`src/rtl/exec_unit_if.sv`:
```
// Instruction handshake between the fetch/decode stage and exec_unit.
interface exec_unit_if;
  logic        in_valid;
  logic [31:0] in_instr;
  logic        in_ready;
  logic        done;
  logic        illegal;

  modport master (output in_valid, in_instr, input in_ready, done, illegal);
  modport slave  (input in_valid, in_instr, output in_ready, done, illegal);
endinterface

```
`src/rtl/exec_unit.sv`:
```
// Clocked register-file/ALU datapath: single-cycle mov/add/sub/logic,
// iterative shift-add multiply producing {SGPR, rdst}.
module exec_unit #(
  parameter int unsigned DATA_W = 16,
  parameter int unsigned NREG   = 32
) (
  input  logic              clk,
  input  logic              rst_n,
  exec_unit_if.slave        bus,
  output logic [3:0]        flags,
  output logic [DATA_W-1:0] sgpr,
  input  logic [4:0]        dbg_addr,
  output logic [DATA_W-1:0] dbg_data
);

  localparam int unsigned AW = (NREG > 1) ? $clog2(NREG) : 1;
  localparam int unsigned CW = $clog2(DATA_W);

  typedef enum logic {IDLE, MUL} state_t;
  typedef enum logic [4:0] {
    OP_MOVSGPR = 5'd0, OP_MOV = 5'd1, OP_ADD = 5'd2, OP_SUB = 5'd3,
    OP_MUL     = 5'd4, OP_AND = 5'd5, OP_OR  = 5'd6, OP_XOR = 5'd7
  } op_t;

  state_t state_q, state_d;
  logic [CW-1:0] cnt_q, cnt_d;

  logic [DATA_W-1:0]   gpr [NREG];
  logic [DATA_W-1:0]   mcand_q;
  logic [2*DATA_W-1:0] prod_q, prod_next;
  logic [4:0]          mdst_q;
  logic                done_q, illegal_q;

  logic [4:0]        oper, rdst, rs1, rs2;
  logic              mode;
  logic [10:0]       imm;
  logic [DATA_W-1:0] opa, opb, res;
  logic [DATA_W:0]   sum, diff, msum;
  logic              c_bit, v_bit, is_mul, is_illegal, accept, mul_last;
  logic [3:0]        alu_flags, mul_flags;
  logic              wr_en;
  logic [4:0]        wr_idx;
  logic [DATA_W-1:0] wr_val;

  assign oper = bus.in_instr[31:27];
  assign rdst = bus.in_instr[26:22];
  assign rs1  = bus.in_instr[21:17];
  assign mode = bus.in_instr[16];
  assign rs2  = bus.in_instr[15:11];
  assign imm  = bus.in_instr[10:0];

  assign opa = (32'(rs1) < NREG) ? gpr[rs1[AW-1:0]] : '0;
  assign opb = mode ? {{(DATA_W-11){1'b0}}, imm}
                    : ((32'(rs2) < NREG) ? gpr[rs2[AW-1:0]] : '0);

  assign sum  = {1'b0, opa} + {1'b0, opb};
  assign diff = {1'b0, opa} - {1'b0, opb};

  always_comb begin
    res        = '0;
    c_bit      = 1'b0;
    v_bit      = 1'b0;
    is_mul     = 1'b0;
    is_illegal = 1'b0;
    case (oper)
      OP_MOVSGPR: res = sgpr;
      OP_MOV:     res = mode ? opb : opa;
      OP_ADD: begin
        res   = sum[DATA_W-1:0];
        c_bit = sum[DATA_W];
        v_bit = (opa[DATA_W-1] == opb[DATA_W-1]) && (res[DATA_W-1] != opa[DATA_W-1]);
      end
      OP_SUB: begin
        res   = diff[DATA_W-1:0];
        c_bit = diff[DATA_W];
        v_bit = (opa[DATA_W-1] != opb[DATA_W-1]) && (res[DATA_W-1] != opa[DATA_W-1]);
      end
      OP_MUL:     is_mul = 1'b1;
      OP_AND:     res = opa & opb;
      OP_OR:      res = opa | opb;
      OP_XOR:     res = opa ^ opb;
      default:    is_illegal = 1'b1;
    endcase
    alu_flags = {(res == '0), res[DATA_W-1], c_bit, v_bit};
  end

  // Right-shifting multiplier: low half starts as operand B and is consumed
  // one bit per step while the partial sum fills in from the top.
  assign msum      = {1'b0, prod_q[2*DATA_W-1:DATA_W]} + (prod_q[0] ? {1'b0, mcand_q} : '0);
  assign prod_next = {msum, prod_q[DATA_W-1:1]};
  assign mul_flags = {(prod_next == '0), 1'b0, (prod_next[2*DATA_W-1:DATA_W] != '0), 1'b0};

  assign accept = bus.in_valid && bus.in_ready;

  always_ff @(posedge clk or negedge rst_n) begin
    if (!rst_n) begin
      state_q <= IDLE;
      cnt_q   <= '0;
    end else begin
      state_q <= state_d;
      cnt_q   <= cnt_d;
    end
  end

  always_comb begin
    state_d      = state_q;
    cnt_d        = cnt_q;
    mul_last     = 1'b0;
    bus.in_ready = 1'b0;
    case (state_q)
      IDLE: begin
        bus.in_ready = 1'b1;
        if (bus.in_valid && is_mul) begin
          state_d = MUL;
          cnt_d   = CW'(DATA_W - 1);
        end
      end
      MUL: begin
        if (cnt_q == '0) begin
          state_d  = IDLE;
          mul_last = 1'b1;
        end else begin
          cnt_d = cnt_q - 1'b1;
        end
      end
      default: state_d = IDLE;
    endcase
  end

  always_comb begin
    wr_en  = 1'b0;
    wr_idx = rdst;
    wr_val = res;
    if (mul_last) begin
      wr_en  = 1'b1;
      wr_idx = mdst_q;
      wr_val = prod_next[DATA_W-1:0];
    end else if (accept && !is_mul && !is_illegal) begin
      wr_en = 1'b1;
    end
  end

  always_ff @(posedge clk or negedge rst_n) begin
    if (!rst_n) begin
      for (int unsigned i = 0; i < NREG; i++) gpr[i] <= '0;
      sgpr      <= '0;
      flags     <= '0;
      done_q    <= 1'b0;
      illegal_q <= 1'b0;
      mcand_q   <= '0;
      prod_q    <= '0;
      mdst_q    <= '0;
    end else begin
      done_q    <= (accept && !is_mul) || mul_last;
      illegal_q <= accept && is_illegal;
      if (accept && is_mul) begin
        mcand_q <= opa;
        prod_q  <= {{DATA_W{1'b0}}, opb};
        mdst_q  <= rdst;
      end else if (state_q == MUL) begin
        prod_q <= prod_next;
      end
      if (mul_last) begin
        flags <= mul_flags;
        sgpr  <= prod_next[2*DATA_W-1:DATA_W];
      end else if (accept && !is_mul && !is_illegal) begin
        flags <= alu_flags;
      end
      if (wr_en && (32'(wr_idx) < NREG)) gpr[wr_idx[AW-1:0]] <= wr_val;
    end
  end

  assign bus.done    = done_q;
  assign bus.illegal = illegal_q;
  assign dbg_data    = (32'(dbg_addr) < NREG) ? gpr[dbg_addr[AW-1:0]] : '0;

endmodule

```
`src/flat_wrapper.sv`:
```
// flat-port wrapper written by rule: the top's interface ports become plain ports
module exec_unit_flat 
#(
  parameter int unsigned DATA_W = 16,
  parameter int unsigned NREG   = 32
)
  (clk, rst_n, flags, sgpr, dbg_addr, dbg_data, bus_in_valid, bus_in_instr, bus_in_ready, bus_done, bus_illegal);
  exec_unit_if bus_i ();
  input  logic clk;
  input  logic rst_n;
  output logic [3:0] flags;
  output logic [DATA_W-1:0] sgpr;
  input  logic [4:0] dbg_addr;
  output logic [DATA_W-1:0] dbg_data;
  input wire logic [$bits(bus_i.in_valid)-1:0] bus_in_valid;
  input wire logic [$bits(bus_i.in_instr)-1:0] bus_in_instr;
  output wire logic [$bits(bus_i.in_ready)-1:0] bus_in_ready;
  output wire logic [$bits(bus_i.done)-1:0] bus_done;
  output wire logic [$bits(bus_i.illegal)-1:0] bus_illegal;
  assign bus_i.in_valid = bus_in_valid;
  assign bus_i.in_instr = bus_in_instr;
  assign bus_in_ready = bus_i.in_ready;
  assign bus_done = bus_i.done;
  assign bus_illegal = bus_i.illegal;
  exec_unit #(.DATA_W(DATA_W), .NREG(NREG)) u_core (.clk(clk), .rst_n(rst_n), .bus(bus_i), .flags(flags), .sgpr(sgpr), .dbg_addr(dbg_addr), .dbg_data(dbg_data));
endmodule
```
`config.mk`:
```
export PLATFORM = ihp-sg13g2
export DESIGN_NAME = exec_unit_flat
export DESIGN_NICKNAME = d
export VERILOG_FILES = /design/src/rtl/exec_unit_if.sv /design/src/rtl/exec_unit.sv /design/src/flat_wrapper.sv
export SDC_FILE = /design/constraint.sdc
export NUM_CORES = 2
export LEC_CHECK = 0
export BUFFER_PORTS_ARGS = -buffer_cell sg13g2_buf_1
export CORE_ASPECT_RATIO = 0.9
export CORE_MARGIN = 20
export CORE_UTILIZATION = 35
export DETAILED_ROUTE_END_ITERATION = 10
export GPL_ROUTABILITY_DRIVEN = 0
export GPL_TIMING_DRIVEN = 1
export PLACE_DENSITY_LB_ADDON = 0.12
export SLEW_MARGIN = 5
export SYNTH_ARGS = -nofsm -noshare
export SYNTH_HDL_FRONTEND = slang
export SYNTH_SLANG_ARGS = --single-unit
```
`constraint.sdc`:
```
create_clock -name clk -period 3.75 [get_ports clk]
set_input_delay 0.9375 -clock clk [delete_from_list [all_inputs] [get_ports clk]]
set_output_delay 0.9375 -clock clk [all_outputs]
set_load 0.01 [all_outputs]
```
# ---- After elaboration in Yosys (flattened, before gate mapping)
# Index checks and enable logic that the tools add are counted.
dict set report totals {
  regBits 592
  in_bits 40
  out_inout_bits 39
  word_cells 128
}
dict set report classes {
  n_addsub 4
  n_lt_le_gt_ge 5
  eq_ne 13
  n_mux 37
  bitwise 8
  n_reduce_logical 20
}
# op n
set ops {}
lappend ops {{bitwise mux 512 bit} 1}
lappend ops {{binary-select mux 16 bit (select 5 bit)} 3}
lappend ops {{two-way mux 16 bit} 11}
lappend ops {{one-hot mux 16 bit (7 select lines)} 1}
lappend ops {{demux 16 bit (select 5 bit)} 1}
lappend ops {{two-way mux 32 bit} 2}
lappend ops {{zero test 32 bit} 1}
lappend ops {{greater-or-equal comparator 6 bit (second input constant)} 4}
lappend ops {{NOT 5 -> 6 bit} 4}
lappend ops {{equality test 5 x 3 -> 1 bit (second input constant)} 4}
lappend ops {{adder 16 x 16 -> 17 bit} 1}
lappend ops {{adder 16 x 17 -> 17 bit} 1}
lappend ops {{subtractor 16 x 16 -> 17 bit} 1}
lappend ops {{bitwise AND 16 bit} 1}
lappend ops {{zero test 16 bit} 1}
lappend ops {{two-way mux 4 bit} 4}
lappend ops {{bitwise OR 16 bit} 1}
lappend ops {{nonzero test 16 bit} 1}
lappend ops {{XOR 16 bit} 1}
lappend ops {{equality test 5 x 2 -> 1 bit (second input constant)} 2}
lappend ops {{logical AND 1 bit} 9}
lappend ops {{two-way mux 1 bit} 9}
lappend ops {{one-hot mux 4 bit (2 select lines)} 1}
lappend ops {{OR reduction 8 bit} 1}
lappend ops {{16 further kinds} 21}

# ---- Longest topological paths before layout
dict set report depth {
  word_depth 11
  ltp_mapped 26
  depth_no_buf 15
}

# ---- Worst setup path before layout
# OpenSTA, ideal clock, no wires.
dict set report synth_path {
  path_kind {input port to flip-flop}
  start {in bus_in_instr[19]}
  end {reg u_core.gpr[174] (netlist name)}
  setup_ps 128
  t_arrival_ps 3529
  required_time_ps 3622
  setup_slack_ps 92
  cell_stages 22
  n_path_buf 11
  path_cell_list {buf_8 -> buf_8 -> buf_16 -> buf_8 -> buf_8 -> buf_4 -> mux4_1 -> mux4_1 -> mux2_1 -> buf_4 -> nor3_1 -> a21oi_2 -> buf_8 -> and3_2 -> buf_4 -> nor4_2 -> o21ai_1 -> a221oi_1 -> nor4_2 -> buf_8 -> buf_16 -> o21ai_1}
}
dict set report synth_via {
  elab_chain_len 8
  elab_cells_between_ends 13
  cone_classes {add/sub: 2; mux: 7; bitwise: 4}
}
# item line_no
set synth_rtl {}
lappend synth_rtl {{start: declaration} flat_wrapper.sv:16} ;# input wire logic [$bits(bus_i.in_instr)-1:0] bus_in_instr;
lappend synth_rtl {{NOT 5 -> 6 bit (not written as such) *} exec_unit.sv:52} ;# assign opa = (32'(rs1) < NREG) ? gpr[rs1[AW-1:0]] : '0;
lappend synth_rtl {{binary-select mux 16 bit (select 5 bit) *} exec_unit.sv:52}
lappend synth_rtl {{two-way mux 16 bit (not written as such) * (2 in series)} exec_unit.sv:52}
lappend synth_rtl {{subtractor 16 x 16 -> 17 bit (tied with other cells)} exec_unit.sv:57} ;# assign diff = {1'b0, opa} - {1'b0, opb};
lappend synth_rtl {{one-hot mux 16 bit (7 select lines) *} exec_unit.sv:65} ;# case (oper)
lappend synth_rtl {{two-way mux 16 bit *} exec_unit.sv:134} ;# if (mul_last) begin
lappend synth_rtl {{bitwise mux 512 bit *} exec_unit.sv:169} ;# if (wr_en && (32'(wr_idx) < NREG)) gpr[wr_idx[AW-1:0]] <= wr_val;
lappend synth_rtl {{end signal: indexed assignment} exec_unit.sv:169}
lappend synth_rtl {{end: declaration} exec_unit.sv:28} ;# logic [DATA_W-1:0] gpr [NREG];
# Every way passes the cells marked *; elsewhere a longest branch is shown, timed or not. The select of a mux whose other input is x is not followed.
# A chain may end at the register's enable or synchronous reset.

# ---- Worst setup path after layout
dict set report layout_path {
  start {in bus_in_instr[11]}
  end {reg u_core.gpr[271] (netlist name)}
}
dict set report layout_via {
  elab_chain_len 9
  elab_cells_between_ends 14
  cone_classes {add/sub: 2; mux: 8; bitwise: 4}
}
# item line_no
set layout_rtl {}
lappend layout_rtl {{NOT 5 -> 6 bit (not written as such) *} exec_unit.sv:54} ;# : ((32'(rs2) < NREG) ? gpr[rs2[AW-1:0]] : '0);
lappend layout_rtl {{binary-select mux 16 bit (select 5 bit) *} exec_unit.sv:54}
lappend layout_rtl {{two-way mux 16 bit (not written as such) * (2 in series)} exec_unit.sv:54}
lappend layout_rtl {{two-way mux 16 bit *} exec_unit.sv:53} ;# assign opb = mode ? {{(DATA_W-11){1'b0}}, imm}
lappend layout_rtl {{subtractor 16 x 16 -> 17 bit (tied with other cells)} exec_unit.sv:57}
lappend layout_rtl {{one-hot mux 16 bit (7 select lines) *} exec_unit.sv:65}
lappend layout_rtl {{two-way mux 16 bit *} exec_unit.sv:134}
lappend layout_rtl {{bitwise mux 512 bit *} exec_unit.sv:169}
# Marked as above.

==> flow_metrics.tcl <==
set metrics [dict create \
    end_kind "register" \
    cts_buffer_depth 3 \
    synth_top_area_share_pct 39.5 \
    clkLatencyLatePin_ps 360 \
    yosysTopAreaCell "dfrbpq_1" \
    ys.flop_type "dfrbpq_1" \
    layout_commonest_cell "buf_1" \
    htree_levels 4 \
    fin_skew_ps 14.6 \
    min_to "u_core.prod_q[27]$_DFFE_PN0P_" \
    grt_usage_pct 11.5 \
    netlist_top_cells_area "dfrbpq_1, mux4_1, mux2_1" \
    synth-seq-cells 592 \
    die_x_um 523 \
    fin_cells 4184 \
    cts_root_buf "buf_16" \
    whs_path_depth 2 \
    maxSlewHeadroom_pct 72.9 \
    overflow 0 \
    hold_path_startpoint "u_core.prod_q[27]$_DFFE_PN0P_" \
    min_path_type "register to register" \
    cp_max_fo 8 \
    drv_cap 0 \
    ant_nets 0 \
    grt_pass1_wl_um 311000 \
    cts_tree "built" \
    wl_per_cell_um 54.1 \
    violations "max-fanout violations, negative setup slack" \
    yosys.cell_types.count 43 \
    portBuffers 78 \
    r2r-start "u_core.gpr[436]$_DFFE_PN0P_" \
    worstMarginPinSlew_ps 680 \
    required_ps 3980 \
    peakVddDrop_uv 10300 \
    cp.arrival_ps 4160 \
    dieArea_um2 248000 \
    n_fill_cell 12200 \
    finalSetupViolations 116 \
    route.detailed.drc 0 \
    syn_avg_cell_area_um2 21.4 \
    cts_buffers 91 \
    ff2ff_setup_slack_ps 530 \
    routed_via_density 7.66 \
    drive_above_1_share_pct 13.4 \
    antenna_found_initial 1 \
    nets 4219 \
    grt_pass1_vias 33100 \
    cts.sink_count 592 \
    rsz0062_at_grt "yes" \
    powerDensity_nw_per_um2 209 \
    fin_crit_ps 3930 \
    status "finished with violations" \
    io-pin-count 79 \
    die_h_um 475 \
    final-hold-violation-count 0 \
    core_um2 208000 \
    rows 114 \
    r2r_end "u_core.gpr[271]$_DFFE_PN0P_" \
    fin_area_um2 84900 \
    start_util_pct 35.3 \
    seq_area_frac_synth_pct 39.5 \
    setup_ws_ps -178 \
    tapCellCount 0 \
    period_share_pct 105 \
    synth_fp_nets 3470 \
    r2r_cells 19 \
    drv_fanout 1 \
    synthCells 3430 \
    grt_max_degree 17 \
    synth_area_um2 73500 \
    cts_hold_buffers 0 \
    drv_slew 0 \
    via_count 32000 \
    yosysWarnings 1 \
    startpoint_type "input port" \
    max_freq_mhz 255 \
    finalPower_uw 17700 \
    syn_to_final_growth_pct 15.5 \
    place_hpwl_um 179000 \
    drt_iter0_drc 1918 \
    firstDrtPassIters 4 \
    routed_wl_um 226000 \
    dp_cells 4009 \
    place_area_um2 78600 \
    fin_tns_setup_ps -12030 \
    p_leak_uw 8.32 \
    worst-setup-path-type "input port to register" \
    layout_common_cells "buf_1, mux2_1, dfrbpq_1, mux4_1, nand2_1" \
    clk_pin_slew_ps 20 \
]
==> worst max path at each step <==
stage                     start                           to
6_report       bus_in_instr[11]  u_core.gpr[271]$_DFFE_PN0P_
5_1_grt        bus_in_instr[11]  u_core.gpr[462]$_DFFE_PN0P_
4_1_cts        bus_in_instr[19]  u_core.gpr[239]$_DFFE_PN0P_
3_5_place_dp   bus_in_instr[13]  u_core.gpr[315]$_DFFE_PN0P_
3_3_place_gp   bus_in_instr[11]  u_core.gpr[413]$_DFFE_PN0P_
2_1_floorplan  bus_in_instr[19]  u_core.gpr[174]$_DFFE_PN0P_
==> critical path, stage by stage <==
cell and delay [ps]:
buf_4 80, buf_16 90, buf_16 80, buf_1 70, mux2_1 150, mux4_1 220
o21ai_1 80, o21ai_1 190, a21o_1 220, nand2_2 70, a221oi_1 320, or2_2 210
a21oi_2 90, and3_2 120, nor4_2 230, buf_2 140, or2_1 80, a221oi_1 70
buf_2 110, nor3_2 220, buf_8 180, buf_8 110, o21ai_1 70
==> cells in the mapped netlist (47+ instances only) <==
master and number:
mux2_1 607, dfrbpq_1 592, mux4_1 413, buf_1 299, nand2_1 268, o21ai_1 224, nand3_1 111, nor2_1 111
a21oi_1 100, nand2b_1 79, a22oi_1 52, buf_4 49, buf_8 49, and2_1 47
==> sequential cells by signal (all words and copies together), names as in the netlist <==
register,count
u_core.mcand_q,16
u_core.mdst_q,5
u_core.bus.done,1
u_core.prod_q,32
u_core.flags,4
u_core.sgpr,16
u_core.cnt_q,4
u_core.gpr,512
u_core.bus.illegal,1
u_core.state_q,1
==> where the power goes <==
part | switching [uW] | internal, uW
sequential | 280 | 9050
clock | 2070 | 3760
combinational | 1250 | 1320
total | 3600 | 14100
==> cell type report <==
class	count	area, um^2	area share, %
Clock buffer	97	4400	5.18
Timing Repair Buffer	1118	12100	14.2
Sequential cell	592	29000	34.2
Antenna cell	1	5.44	0.00641
Multi-Input combinational cell	2326	39200	46.1
Inverter	50	288	0.340
==> kinds of logic (layout without fill, tap and decap cells) <==
group / count (synthesis) / after routing / share of synthesized area, %
mux: 1020 / 1020 / 36.4
compound gates: 434 / 434 / 5.86
flops: 592 / 592 / 39.5
xor+xnor: 44 / 44 / 0.869
buf+inv: 512 / 1265 / 7.62
other cells: 0 / 1 / 0
simple gates: 828 / 828 / 9.79
==> per-stage QoR <==
stage / utilization (%) / hold WS [ps] / setup WS [ps]
6_report: 40.8 / 290 / -178
5_1_grt: 40.8 / 299 / -262
4_1_cts: 40.3 / 288 / 0.289
3_5_place_dp: 37.8 / 281 / -1070
3_3_place_gp: 37.8 / 280 / -861
2_1_floorplan: - / 267 / 92.2
==> metal layers <==
metal | track usage, % | routed length, um | vias up
Metal1 | - | - | 15200
Metal2 | 26.0 | 110000 | 16000
Metal3 | 20.2 | 110000 | 882
Metal4 | 0.407 | 6730 | 8
Metal5 | 0 | 76 | -
==> timing repair <==
item / in CTS / in global routing
endpoints found under the setup margin: 312 / 289
gates resized for setup: 68 / 99
endpoints found under the hold margin: 0 / 0
setup buffers: 35 / 49
pin swaps: 32 / 96
(Power assumes the default switching activity.)
